<file path="config.mk">
export PLATFORM = ihp-sg13g2
export DESIGN_NAME = unary_add_seq
export DESIGN_NICKNAME = d
export VERILOG_FILES = /design/src/rtl/uadd_pkg.sv /design/src/rtl/uadd_pulse_gen.sv /design/src/rtl/unary_add_seq.sv
export SDC_FILE = /design/constraint.sdc
export NUM_CORES = 1
export LEC_CHECK = 0
export ABC_AREA = 0
export ABC_CLOCK_PERIOD_IN_PS = 1800
export BUFFER_PORTS_ARGS = -buffer_cell sg13g2_buf_1
export CORE_MARGIN = 35
export CORE_UTILIZATION = 45
export CTS_CLUSTER_SIZE = 8
export DETAILED_ROUTE_END_ITERATION = 8
export GPL_TIMING_DRIVEN = 1
export PLACE_DENSITY_LB_ADDON = 0.1
export SYNTH_ARGS = -nofsm -noshare
export SYNTH_HDL_FRONTEND = slang
export SYNTH_SLANG_ARGS = --single-unit
</file>
<file path="constraint.sdc">
create_clock -name clk -period 1.8 [get_ports clk]
set_input_delay 0 -clock clk [delete_from_list [all_inputs] [get_ports clk]]
set_output_delay 0 -clock clk [all_outputs]
set_load 0.1 [all_outputs]
</file>
<file path="src/rtl/uadd_pkg.sv">
// Package: uadd_pkg
// Shared definitions for the unary adder sequencer: the sequencer state
// encoding, default operand/count widths and the drain timeout constant.
package uadd_pkg;

  typedef enum logic [2:0] {
    ST_FLUSH  = 3'd0,
    ST_IDLE   = 3'd1,
    ST_LOAD   = 3'd2,
    ST_SETTLE = 3'd3,
    ST_READ   = 3'd4,
    ST_DONE   = 3'd5
  } state_e;

  localparam int OPW_DEF     = 8;
  localparam int CNT_W_DEF   = 9;
  localparam int TIMEOUT_DEF = 2 ** CNT_W_DEF;

  // Number of drained pulses after which a still-high dout means the adder
  // is stuck (a correct adder can never hold more than 2**cnt_w - 1).
  function automatic int timeout_cnt(input int cnt_w);
    return 2 ** cnt_w;
  endfunction

endpackage

</file>
<file path="src/rtl/uadd_pulse_gen.sv">
// Module: uadd_pulse_gen
// Loadable down-counter that turns a binary operand into a unary pulse
// stream: pulse_o is high while the count is nonzero, and each step_i
// consumes one unit.
// Ports:
//   clk, rst   clock, asynchronous active-high reset
//   load_i     load val_i into the counter
//   val_i      operand value (OPW bits)
//   step_i     consume one unit if nonzero
//   pulse_o    count is nonzero
module uadd_pulse_gen #(
  parameter int OPW = 8
) (
  input  logic           clk,
  input  logic           rst,
  input  logic           load_i,
  input  logic [OPW-1:0] val_i,
  input  logic           step_i,
  output logic           pulse_o
);

  logic [OPW-1:0] cnt_q, cnt_d;

  always_comb begin
    cnt_d = cnt_q;
    if (load_i) begin
      cnt_d = val_i;
    end else if (step_i && (cnt_q != '0)) begin
      cnt_d = cnt_q - OPW'(1);
    end
  end

  always_ff @(posedge clk or posedge rst) begin
    if (rst) begin
      cnt_q <= '0;
    end else begin
      cnt_q <= cnt_d;
    end
  end

  assign pulse_o = (cnt_q != '0);

endmodule

</file>
<file path="src/rtl/unary_add_seq.sv">
// Module: unary_add_seq
// Sequencer that is the sole driver of one unary accumulate/drain adder.
// It accepts a binary operand pair, streams both operands into the adder as
// unary pulses (write mode), then drains the adder (read mode) and counts the
// dout pulses back into a binary result.
// Ports:
//   clk, rst              clock, asynchronous active-high reset
//   op_valid/op_ready     operand handshake, op_a/op_b binary operands
//   res_valid/res_ready   result handshake, result held until accepted
//   res_sum               drained count (saturates to all-ones on timeout)
//   res_carry             adder carry sampled after the load phase
//   res_err               drain timeout (adder dout stuck high)
//   ua_A/ua_B/ua_en/ua_rw outputs to the adder, ua_dout/ua_C from it
// Optional build macro UNARY_ADD_SEQ_CHECK_EN adds output res_mismatch,
// high in DONE when the drained count differs from the binary a+b or on
// timeout.
module unary_add_seq
  import uadd_pkg::*;
#(
  parameter int OPW    = OPW_DEF,
  parameter int CNT_W  = CNT_W_DEF,
  parameter int RD_LAT = 1
) (
  input  logic             clk,
  input  logic             rst,
  input  logic             op_valid,
  output logic             op_ready,
  input  logic [OPW-1:0]   op_a,
  input  logic [OPW-1:0]   op_b,
  output logic             res_valid,
  input  logic             res_ready,
  output logic [CNT_W-1:0] res_sum,
  output logic             res_carry,
  output logic             res_err,
`ifdef UNARY_ADD_SEQ_CHECK_EN
  output logic             res_mismatch,
`endif
  output logic             ua_A,
  output logic             ua_B,
  output logic             ua_en,
  output logic             ua_rw,
  input  logic             ua_dout,
  input  logic             ua_C
);

  localparam int LAT_W = $clog2(RD_LAT + 2);
  localparam logic [CNT_W:0] TIMEOUT = (CNT_W + 1)'(timeout_cnt(CNT_W));

  state_e           state_q, state_d;
  logic [LAT_W-1:0] lat_q, lat_d;
  logic [CNT_W:0]   rd_cnt_q, rd_cnt_d;
  logic             carry_q, carry_d;
  logic             err_q, err_d;
  logic             load_op;
  logic             step_op;
  logic             pulse_a, pulse_b;

  uadd_pulse_gen #(.OPW(OPW)) u_gen_a (
    .clk     (clk),
    .rst     (rst),
    .load_i  (load_op),
    .val_i   (op_a),
    .step_i  (step_op),
    .pulse_o (pulse_a)
  );

  uadd_pulse_gen #(.OPW(OPW)) u_gen_b (
    .clk     (clk),
    .rst     (rst),
    .load_i  (load_op),
    .val_i   (op_b),
    .step_i  (step_op),
    .pulse_o (pulse_b)
  );

  always_comb begin
    state_d   = state_q;
    lat_d     = lat_q;
    rd_cnt_d  = rd_cnt_q;
    carry_d   = carry_q;
    err_d     = err_q;
    load_op   = 1'b0;
    step_op   = 1'b0;
    op_ready  = 1'b0;
    res_valid = 1'b0;
    ua_A      = 1'b0;
    ua_B      = 1'b0;
    ua_en     = 1'b0;
    ua_rw     = 1'b0;
    unique case (state_q)
      ST_FLUSH: begin
        // Drain whatever count survived a mid-operation reset; dout must be
        // seen low for RD_LAT+1 consecutive cycles so a pulse still in the
        // read pipeline is not mistaken for an empty adder.
        ua_en = 1'b1;
        ua_rw = 1'b1;
        if (ua_dout) begin
          lat_d = '0;
        end else if (lat_q == LAT_W'(RD_LAT)) begin
          lat_d   = '0;
          state_d = ST_IDLE;
        end else begin
          lat_d = lat_q + LAT_W'(1);
        end
      end
      ST_IDLE: begin
        op_ready = 1'b1;
        if (op_valid) begin
          load_op  = 1'b1;
          rd_cnt_d = '0;
          carry_d  = 1'b0;
          err_d    = 1'b0;
          state_d  = ST_LOAD;
        end
      end
      ST_LOAD: begin
        // Exit on the first cycle both generators are empty, so a=b=0 still
        // spends exactly one LOAD cycle with no pulses.
        ua_en   = 1'b1;
        ua_A    = pulse_a;
        ua_B    = pulse_b;
        step_op = 1'b1;
        if (!pulse_a && !pulse_b) begin
          state_d = ST_SETTLE;
        end
      end
      ST_SETTLE: begin
        ua_en   = 1'b1;
        carry_d = ua_C;
        lat_d   = '0;
        state_d = ST_READ;
      end
      ST_READ: begin
        ua_en = 1'b1;
        ua_rw = 1'b1;
        if (lat_q != LAT_W'(RD_LAT)) begin
          lat_d = lat_q + LAT_W'(1);
        end else if (ua_dout) begin
          if (rd_cnt_q == TIMEOUT) begin
            err_d   = 1'b1;
            state_d = ST_DONE;
          end else begin
            rd_cnt_d = rd_cnt_q + (CNT_W + 1)'(1);
          end
        end else begin
          state_d = ST_DONE;
        end
      end
      ST_DONE: begin
        res_valid = 1'b1;
        if (res_ready) begin
          state_d = ST_IDLE;
        end
      end
      default: begin
        state_d = ST_FLUSH;
      end
    endcase
  end

  always_ff @(posedge clk or posedge rst) begin
    if (rst) begin
      state_q  <= ST_FLUSH;
      lat_q    <= '0;
      rd_cnt_q <= '0;
      carry_q  <= 1'b0;
      err_q    <= 1'b0;
    end else begin
      state_q  <= state_d;
      lat_q    <= lat_d;
      rd_cnt_q <= rd_cnt_d;
      carry_q  <= carry_d;
      err_q    <= err_d;
    end
  end

  // rd_cnt only sets its top bit on timeout; report all-ones then.
  assign res_sum   = rd_cnt_q[CNT_W] ? '1 : rd_cnt_q[CNT_W-1:0];
  assign res_carry = carry_q;
  assign res_err   = err_q;

`ifdef UNARY_ADD_SEQ_CHECK_EN
  logic [CNT_W:0] exp_q, exp_d;

  always_comb begin
    exp_d = exp_q;
    if (load_op) begin
      exp_d = (CNT_W + 1)'(op_a) + (CNT_W + 1)'(op_b);
    end
  end

  always_ff @(posedge clk or posedge rst) begin
    if (rst) begin
      exp_q <= '0;
    end else begin
      exp_q <= exp_d;
    end
  end

  assign res_mismatch = (state_q == ST_DONE) && (err_q || (rd_cnt_q != exp_q));
`endif

endmodule
</file>
==> impl_results.md, run 1 <==
- Tmin final: between 1 and 1.5 ns
- Syn avg cell area: 15.6 um^2
- Final ANT Viol Nets: 0
- Area fraction in compound gates after synthesis: about an eighth
- Worst skew pair latency: ~0.22 ns
- Worst hold path class: primary input to register
- Syn_nets: roughly 240
- Starting Density: around 48%
- Post-CTS setup buffer count: 0
- Avg WL per Cell: 24.2 um
- Maximum VDD drop: just over 0.005 V
- Simple-Gate Fraction of Synth Area: 29.2%
- I/O pins: 39
- Drt first pass iters: 4
- Routability cong.: 0.506
- Arr. time, crit path: around 1.5 ns
- Unique masters post-synth: 32
- Vias: 1737
- Final setup violation count: 0
- DR DRC count: 0
- CP Launch Type: register
- Max Slew Vio Count: 0
- Vias in the first global route: between 1500 and 2000
- Max Clock Skew: 0.00376 ns
- TritonCTS clock tree: done
- Clock Sinks: 33
- Pwr dens: 651 mW/mm^2
- Worst r2r src: state_q[1]$_DFFE_PP0P_
- Reg2reg end: u_gen_a.cnt_q[6]$_DFFE_PP0P_
- Die Wd: between 150 and 200 um
- Critical Path RT: between 1.5 and 2 ns
- Setup CP Type: register to primary output
- Least-Margin Pin Slew: approximately 0.44 ns
- First-pass GRT wire length: 11.0 mm
- Buffers on Ports: 38
- DP Wirelength: between 5 and 6 mm
- Status: finished clean
- Leak Pwr: around 210 nW
- Max-fanout violation count: 0
- Crit-path max FO: 6
- CP endpoint: ua_B
- Tap cells: 0
- Core box area: about 0.0073 mm^2
- Die Ht: between 150 and 200 um
- Avg Vias per Cell: ~5.8
- Sequential cell area fraction in the yosys report: 46.8%
- Clock Tree Buf Depth: 2
- #FFs+latches synth: 33
- Highest-count cells in the layout ignoring fill and taps: buf_1 (53), dfrbpq_1 (33), inv_1 (21), o21ai_1 (21)
- Final wirelength: 7.29 mm
- Crit. Startpoint: state_q[1]$_DFFE_PP0P_
- Area Overhead vs Synth: 22.1%
- H-tree levels: 3
- Number of max-cap violations: 0
- CTS Buf Count: 9
- Antenna violations before repair: 0
- Total track usage: ~4.0%
- Mapped cell area: roughly 0.0035 mm^2
- Root buf cell: buf_4
- Commonest non-fill, non-tap cell in the layout: buf_1
- Clock transition at the registers of the reported paths: roughly 0.040 ns
- Ys Warns: 1
- Post_cts resized: 0
- Reg-to-reg slack, setup: roughly 0.44 ns
- Worst relative slew slack: 82.5%
- Unrepaired setup endpoints after global routing: no
- Share of cells above drive strength 1: 4.65%
- Largest family of logic cells by synthesized area: simple AND/OR/NAND/NOR gates
- Antenna cell count: 0
- Reg2Reg Depth: 6
- Max Fclk: 674 MHz
- Overall power: between 2 and 3 mW
- Final Hold Violating Endpoints: 0
- Gate Count Post-Synth: between 200 and 250
- Nets@finish: roughly 320
- DIE AREA: around 0.025 mm^2
- Setup TNS: 0 ns
- Final period util: 82.5%
- Largest net degree at the start of global routing: 9
- FP Rows: 22
- Iter 0 DRT Violations: 81
- XOR/XNOR Fraction of Synth Area: 2.52%
- Mux contribution to synthesized area: 3.68%
- Remaining Overflow, GRT: 0
- CP Capture Type: primary output
power by group:
group | total (mW) | internal, mW | switching, mW
Sequential | 1.45 | 1.31 | 0.139
Clock | 0.378 | 0.195 | 0.184
Combinational | 0.923 | 0.320 | 0.603
sequential cells by signal, summed over array words and instances, names as in the netlist:
name           flops
u_gen_b.cnt_q      8
res_carry          1
state_q            3
rd_cnt_q          10
lat_q              2
u_gen_a.cnt_q      8
res_err            1
critical path: stages, from the launching register on:
cell and delay, ns:
dfrbpq_1 0.20, buf_1 0.14, nor2b_1 0.18, nand2b_1 0.17, buf_1 0.16, nor2_1 0.07, buf_1 0.35
layer usage:
| metal | wire length [um] | global-route usage [%] |
|---|---|---|
| Metal4 | 70 | 0 |
| Metal2 | 3810 | 9.43 |
| Metal5 | 0 | 0 |
| Metal3 | 3420 | 6.79 |
cell type report:
cell class	count	area, um^2
Fill cell	415	3050
Multi-Input combinational cell	167	1680
Sequential cell	33	1620
Timing Repair Buffer	71	679
Clock buffer	9	131
Inverter	14	76.2
Clock inverter	7	38.1
logic make-up (layout without fill, tap and decap cells):
family	count (synthesis)	in the layout
xor+xnor	6	6
compound gates	46	46
buf+inv	21	101
mux	7	7
simple gates	108	108
flops	33	33
metrics by stage:
stage,area (um^2),util (%),instances,hold WS (ns),worst slack (ns)
after detailed placement,3750,51.7,267,0.159,0.456
after global routing,4220,58.0,301,0.0308,0.179
after global placement,3750,51.7,267,0.157,0.489
final,4220,58.0,301,0.0347,0.315
after CTS,4220,58.0,301,0.0288,0.303
after floorplan,3450,-,221,0.0956,0.232
synth_stat cells:
master	count	area [um^2]
a22oi_1	3	32.5
or3_2	1	14.5
or2_1	10	90.7
nor2b_1	11	99.8
nand2_1	17	123
or2_2	2	21.8
nand4_1	5	54.4
buf_1	2	14.5
nand3b_1	2	25.4
buf_8	1	23.6
o21ai_1	21	191
mux2_1	7	127
and3_1	2	25.4
xnor2_1	3	43.5
a21oi_1	15	136
buf_2	2	18.1
buf_4	2	29.0
nor3_1	9	81.6
and2_1	5	45.4
nor4_1	7	76.2
nand2b_1	10	90.7
nor4_2	2	43.5
a221oi_1	3	43.5
a21o_1	4	50.8
xor2_1	3	43.5
and4_1	1	14.5
nor2_1	18	131
inv_1	14	76.2
nand3_1	2	18.1
or4_1	1	14.5
dfrbpq_1	33	1620
or3_1	3	38.1
how the worst min path moves through the flow:
stage / start / end / slack [ns] / cells past startpoint
final: op_valid / state_q[1]$_DFFE_PP0P_ / 0.03 / 3
after global routing: op_valid / state_q[1]$_DFFE_PP0P_ / 0.03 / 3
after CTS: op_valid / state_q[1]$_DFFE_PP0P_ / 0.03 / 3
after detailed placement: op_b[6] / u_gen_b.cnt_q[6]$_DFFE_PP0P_ / 0.16 / 3
after global placement: op_a[7] / u_gen_a.cnt_q[7]$_DFFE_PP0P_ / 0.16 / 3
after floorplan: op_a[3] / u_gen_a.cnt_q[3]$_DFFE_PP0P_ / 0.1 / 2
timing repair:
action | 4_1_cts | 5_1_grt
endpoints found under the hold margin | 18 | 0
hold buffers | 18 | 0
endpoints found under the setup margin | 0 | 0
No activity file was read; power rests on OpenSTA's default activity.
==> inputs of run 2 (changes only) <==
--- a/config.mk
+++ b/config.mk
@@ -6,7 +6,7 @@
 export NUM_CORES = 1
 export LEC_CHECK = 0
 export ABC_AREA = 0
-export ABC_CLOCK_PERIOD_IN_PS = 1800
+export ABC_CLOCK_PERIOD_IN_PS = 1300
 export BUFFER_PORTS_ARGS = -buffer_cell sg13g2_buf_1
 export CORE_MARGIN = 35
 export CORE_UTILIZATION = 45
==> constraint.sdc (replaced) <==
create_clock -name clk -period 1.3 [get_ports clk]
set_input_delay 0 -clock clk [delete_from_list [all_inputs] [get_ports clk]]
set_output_delay 0 -clock clk [all_outputs]
set_load 0.1 [all_outputs]
==> run 2 against run 1 <==
Clock skew up 0.0033 ns. Global-route usage up 0.14 points. Worst hold slack better by 0.0050 ns. Routed wire length up 3.3%. Total power up 42%. Sequential power up 38%. Critical endpoint is now ua_en.
==> impl_results.md, run 2 (synthesis gave the netlist of run 1 again) <==
- Unrepaired setup endpoints after global routing: no
- Post_cts resized: 0
- Top flop regs: rd_cnt_q x10, u_gen_a.cnt_q x8, u_gen_b.cnt_q x8
- Vias in the first global route: around 1800
- Total track usage: between 4 and 5%
- Avg Vias per Cell: approximately 5.6
- Reg-to-reg slack, setup: approximately 0.10 ns
- DRT Metal2 WL: around 4 mm
- Leak Pwr: approximately 200 nW
- Most frequent CP cell: buf_1
- Final Hold Violating Endpoints: 0
- Buffers & Inverters on Critical Path: 3
- Pwr dens: roughly 890 mW/mm^2
- Routability cong.: slightly above 0.5
- CP Capture Type: primary output
- Reg2reg end: u_gen_a.cnt_q[4]$_DFFE_PP0P_
- Iter 0 DRT Violations: 96
- Least-Margin Pin Slew: roughly 0.44 ns
- Starting Density: 47.6%
- Largest Register: rd_cnt_q
- DR DRC count: 0
- CTS Buf Count: 9
- Area Overhead vs Synth: 27.2%
- Arr. time, crit path: about 1.2 ns
- Final setup violation count: 0
- Max-fanout violation count: 0
- Clock Sinks: 33
- Reg2Reg Depth: 6
- Cell chain of the critical path: buf_1, nor2b_1, buf_1, a21oi_1, buf_1
- Antenna violations before repair: 0
- Setup TNS: 0 ns
- Setup CP Type: register to primary output
- DIE AREA: approximately 0.025 mm^2
- Vias: about 1800
- Die Ht: approximately 160 um
- Worst Hold Launch: op_valid
- Final ANT Viol Nets: 0
- Number of max-cap violations: 0
- Layout Utilization: 60.5%
- Root buf cell: buf_4
- First-pass GRT wire length: about 11 mm
- Clock Tree Buf Depth: 2
- Antenna cell count: 0
- TritonCTS clock tree: done
- Critical Path RT: between 1 and 1.5 ns
- H-tree levels: 3
- Worst hold endpoint: state_q[1]$_DFFE_PP0P_
- Nets@finish: between 300 and 400
- Placed cell area: 0.00393 mm^2
- Metal4 WL post-DR: between 100 and 150 um
- # fillers: ~410
- Worst relative slew slack: between 80% and 90%
- Pre-CTS setup slack: between 0.1 and 0.15 ns
- Buffers on Ports: 38
- Tmin final: between 1 and 1.5 ns
- Highest-count cells in the layout ignoring fill and taps: buf_1 (59), dfrbpq_1 (33), inv_1 (21), o21ai_1 (21)
- Worst hold path class: primary input to register
- Max reg flops: 10
- Core box area: between 0.007 and 0.008 mm^2
- Status: finished clean
- Worst r2r src: state_q[0]$_DFFE_PP0P_
- Maximum VDD drop: approximately 0.0050 V
- Hold Worst Slack: between 0.03 and 0.04 ns
- Commonest non-fill, non-tap cell in the layout: buf_1
- CP max stage cell: buf_1
- DP Cell Count: 283
- Final cell count without fillers: 317
- Share of cells above drive strength 1: about 7.9%
- Metal3 wire len: approximately 3.4 mm
- Remaining Overflow, GRT: 0
- Worst skew pair latency: 0.23 ns
- DP Wirelength: 5.76 mm
- Drt first pass iters: 4
- Max stage delay on crit path: approximately 0.36 ns
- Avg WL per Cell: approximately 24 um
- Hold_buf cts: 18
- Clock transition at the registers of the reported paths: 0.04 ns
- Die Wd: 158 um
- FP Rows: 22
- Worst setup margin: approximately 0.082 ns
- Crit-path max FO: 6
- Max Clock Skew: approximately 0.0071 ns
- Max Slew Vio Count: 0
- Final period util: between 90% and 100%
- Final wirelength: between 7 and 8 mm
- Final instance area: 0.00439 mm^2
- Hold path depth: 3
- Overall power: a little under 4 mW
- CP delay by family, top: buffers and inverters
- Max Fclk: approximately 820 MHz
- Largest net degree at the start of global routing: 9
- CP Launch Type: register
- I/O pins: 39
- Tap cells: 0
- Post-CTS setup buffer count: 0
==> run 2: cell types whose count changed in the layout (fill, tap and decap cells not counted), sizes merged <==
cell / before / now
buf: 62 / 78
==> run 2: metal layers <==
layer	up-vias	global-route usage (%)	share of wire, %
Metal5	-	0	0
Metal3	25	6.88	45
Metal2	782	9.98	53
Metal4	0	0	1.4
Metal1	981	-	-
==> run 2: worst max path at each step <==
| stage | startpoint | end | slack, ns | depth (start not counted) |
|---|---|---|---|---|
| 2_1_floorplan | state_q[0]$_DFFE_PP0P_ | rd_cnt_q[8]$_DFFE_PP0P_ | 0.07 | 4 |
| 3_3_place_gp | state_q[2]$_DFFE_PP0P_ | u_gen_a.cnt_q[1]$_DFFE_PP0P_ | 0.17 | 6 |
| 3_5_place_dp | u_gen_a.cnt_q[0]$_DFFE_PP0P_ | u_gen_a.cnt_q[4]$_DFFE_PP0P_ | 0.14 | 6 |
| 4_1_cts | state_q[1]$_DFFE_PP0P_ | ua_en | 0.07 | 5 |
| 5_1_grt | state_q[2]$_DFFE_PP0P_ | ua_A | 0.003 | 5 |
| 6_report | state_q[1]$_DFFE_PP0P_ | ua_en | 0.08 | 5 |
==> run 2: power by group <==
part	total [mW]	internal, mW	switching [mW]
clock network	0.528	0.269	0.259
logic	1.37	0.511	0.855
registers	2.00	1.81	0.194
total	3.90	2.59	1.31
==> run 2: final cells by class <==
type | count | area, um^2 | share of cell area (%)
multi-input cells | 167 | 1680 | 38.2
flip-flops and latches | 33 | 1620 | 36.8
repair buffers | 87 | 853 | 19.4
clock buffers | 9 | 131 | 2.97
inverters | 14 | 76.2 | 1.73
clock inverters | 7 | 38.1 | 0.867
==> run 2: tightest hold or removal path, cell delays in order <==
cell and delay [ns]:
buf_1 0.11, nand2_1 0.06, a21oi_1 0.06
==> inputs of run 3 (changes only) <==
--- a/config.mk
+++ b/config.mk
@@ -10,9 +10,11 @@
 export BUFFER_PORTS_ARGS = -buffer_cell sg13g2_buf_1
 export CORE_MARGIN = 35
 export CORE_UTILIZATION = 45
+export CTS_BUF_LIST = sg13g2_buf_16
 export CTS_CLUSTER_SIZE = 8
 export DETAILED_ROUTE_END_ITERATION = 8
 export GPL_TIMING_DRIVEN = 1
+export HOLD_SLACK_MARGIN = 0.08
 export PLACE_DENSITY_LB_ADDON = 0.1
 export SYNTH_ARGS = -nofsm -noshare
 export SYNTH_HDL_FRONTEND = slang
==> run 3 against run 2 <==
Register-to-register slack improved by 0.02 ns. Maximum frequency rose by 3.3%. Total power rose by 22%. Global-route usage barely moved. Count of clock-buffer cells in the layout did not move. Via count rose by 0.28%. First-iteration DRC count rose by 10%. Core utilization rose by 3.8 points. Routed wire length barely moved. Final cell count did not move.
==> impl_results.md, run 3 (synthesis gave the netlist of run 1 again) <==
- CTS Buf Count: 9
- Clock transition at the registers of the reported paths: approximately 0.020 ns
- Cell chain of the critical path: nand2b_1, nand3b_1, buf_1, or4_1, a21oi_1, a21o_1
- Area Overhead vs Synth: 35.2%
- Clk pwr share: roughly 29%
- Clock Sinks: 33
- CP endpoint: u_gen_a.cnt_q[4]$_DFFE_PP0P_
- Flop pwr share: between 40% and 50%
- CP max stage cell: nand3b_1
- Setup TNS: 0 ns
- # fillers: 380
- DP Wirelength: 5.76 mm
- Remaining Overflow, GRT: 0
- Top flop regs: rd_cnt_q x10, u_gen_a.cnt_q x8, u_gen_b.cnt_q x8
- Hold Worst Slack: between 0.1 and 0.15 ns
- TritonCTS clock tree: done
- Largest net degree at the start of global routing: 9
- Status: finished clean
- Crit. Startpoint: state_q[0]$_DFFE_PP0P_
- Reg2reg end: u_gen_a.cnt_q[4]$_DFFE_PP0P_
- Worst relative slew slack: approximately 82%
- Reg-to-reg slack, setup: between 0.1 and 0.15 ns
- I/O pins: 39
- Tap cells: 0
- Final wirelength: roughly 7.5 mm
- First-pass GRT wire length: ~11 mm
- Total track usage: under 10%
- Final Hold Violating Endpoints: 0
- Critical Path RT: between 1 and 1.5 ns
- Max Slew Vio Count: 0
- Routability cong.: between 0.5 and 0.6
- Net Sw Frac: roughly 30%
- Worst r2r src: state_q[0]$_DFFE_PP0P_
- Core box area: ~0.0073 mm^2
- Clock Tree Buf Depth: 2
- Setup CP Type: register to register
- Least-Margin Pin Slew: between 0.4 and 0.5 ns
- Largest Register: rd_cnt_q
- Max Fclk: between 800 and 900 MHz
- H-tree levels: 3
- Vias in the first global route: 1819
- Avg WL per Cell: 23.8 um
- Max Clock Skew: between 0.002 and 0.0025 ns
- Maximum VDD drop: 0.00550 V
- Arr. time, crit path: 1.22 ns
- Buffers on Ports: 38
- Pwr dens: around 1000 mW/mm^2
- Worst hold path class: primary input to register
- Antenna violations before repair: 0
- Leak Pwr: just under 200 nW
- Logic pwr share: approximately 29%
- Number of max-cap violations: 0
- Final period util: 90.7%
- DR DRC count: 0
- Root buf cell: buf_16
- Iter 0 DRT Violations: 106
- Crit-path max FO: 6
- Max-fanout violation count: 0
- Final ANT Viol Nets: 0
- Starting Density: around 48%
- Final setup violation count: 0
- Nets@finish: 334
- Share of cells above drive strength 1: under 10%
- Antenna cell count: 0
- Drt first pass iters: 4
- Die Wd: around 160 um
- Max stage delay on crit path: ~0.21 ns
- Net switching power figure: between 1 and 1.5 mW
- Highest-count cells in the layout ignoring fill and taps: buf_1 (59), dfrbpq_1 (33), inv_1 (21), o21ai_1 (21)
- Post-CTS setup buffer count: 0
- Max reg flops: 10
- Unrepaired setup endpoints after global routing: no
- Die Ht: ~160 um
- CP Launch Type: register
- Avg Vias per Cell: between 5 and 6
- Commonest non-fill, non-tap cell in the layout: buf_1
- Worst skew pair latency: between 0.15 and 0.2 ns
- Internal power: roughly 3.3 mW
- CP Capture Type: register
- DIE AREA: roughly 0.025 mm^2
- FP Rows: 22
- Vias: about 1800
- Tmin final: ~1.2 ns
- Reg2Reg Depth: 6
## run 3: area by class of cell
cell class | count | area (um^2) | area share [%]
timing repair buffer | 87 | 853 | 18.3
sequential | 33 | 1620 | 34.6
multi-input combinational | 167 | 1680 | 36.0
inverter | 14 | 76.2 | 1.63
clock buffer | 9 | 408 | 8.74
clock inverter | 7 | 38.1 | 0.816
## run 3: what timing repair did
item / CTS / global route
hold buffers: 18 / 0
endpoints found under the hold margin: 18 / 0
gates resized for setup: 0 / 0
## run 3: routing by layer
layer	up-vias	track usage [%]	wire length, um
Metal2	782	10.2	3880
Metal4	0	0	208
Metal1	980	-	-
Metal5	-	0	0
Metal3	31	6.81	3450
## run 3: worst min path at each step
stage              from                           end  slack [ns]  cells after the start
2_1_floorplan   op_a[3]  u_gen_a.cnt_q[3]$_DFFE_PP0P_         0.1                      2
3_3_place_gp    op_b[6]  u_gen_b.cnt_q[6]$_DFFE_PP0P_        0.16                      3
3_5_place_dp    op_a[3]  u_gen_a.cnt_q[3]$_DFFE_PP0P_        0.16                      3
4_1_cts        op_valid        state_q[1]$_DFFE_PP0P_        0.10                      3
5_1_grt        op_valid        state_q[1]$_DFFE_PP0P_        0.13                      3
6_report       op_valid        state_q[1]$_DFFE_PP0P_        0.11                      3
## run 3: stage by stage
stage | setup WS, ns | cells | utilization, % | power (mW) | instance area (um^2)
after floorplan | 0.0741 | 221 | - | 3.01 | 3460
after global placement | 0.170 | 282 | 54.0 | 3.34 | 3920
after detailed placement | 0.144 | 283 | 54.1 | 3.34 | 3930
after CTS | 0.128 | 317 | 64.3 | 4.79 | 4670
after global routing | 0.0449 | 317 | 64.3 | 4.97 | 4670
final | 0.121 | 317 | 64.3 | 4.77 | 4670
## run 3: power groups by stage
stage | registers [mW] | clock network [mW] | logic (mW)
after floorplan | 2.02 | 0 | 0.992
after global placement | 2.01 | 0 | 1.33
after detailed placement | 2.01 | 0 | 1.33
after CTS | 2.01 | 1.41 | 1.37
after global routing | 2.04 | 1.45 | 1.48
final | 2.01 | 1.40 | 1.36
## run 3: worst max-delay path: cells and delay by family (launching register included)
family                 cells  cell delay (ns)
AO/OA/AOI/OAI              2             0.15
buffers and inverters      1             0.15
flip-flops                 1             0.20
AND/OR/NAND/NOR            3             0.56
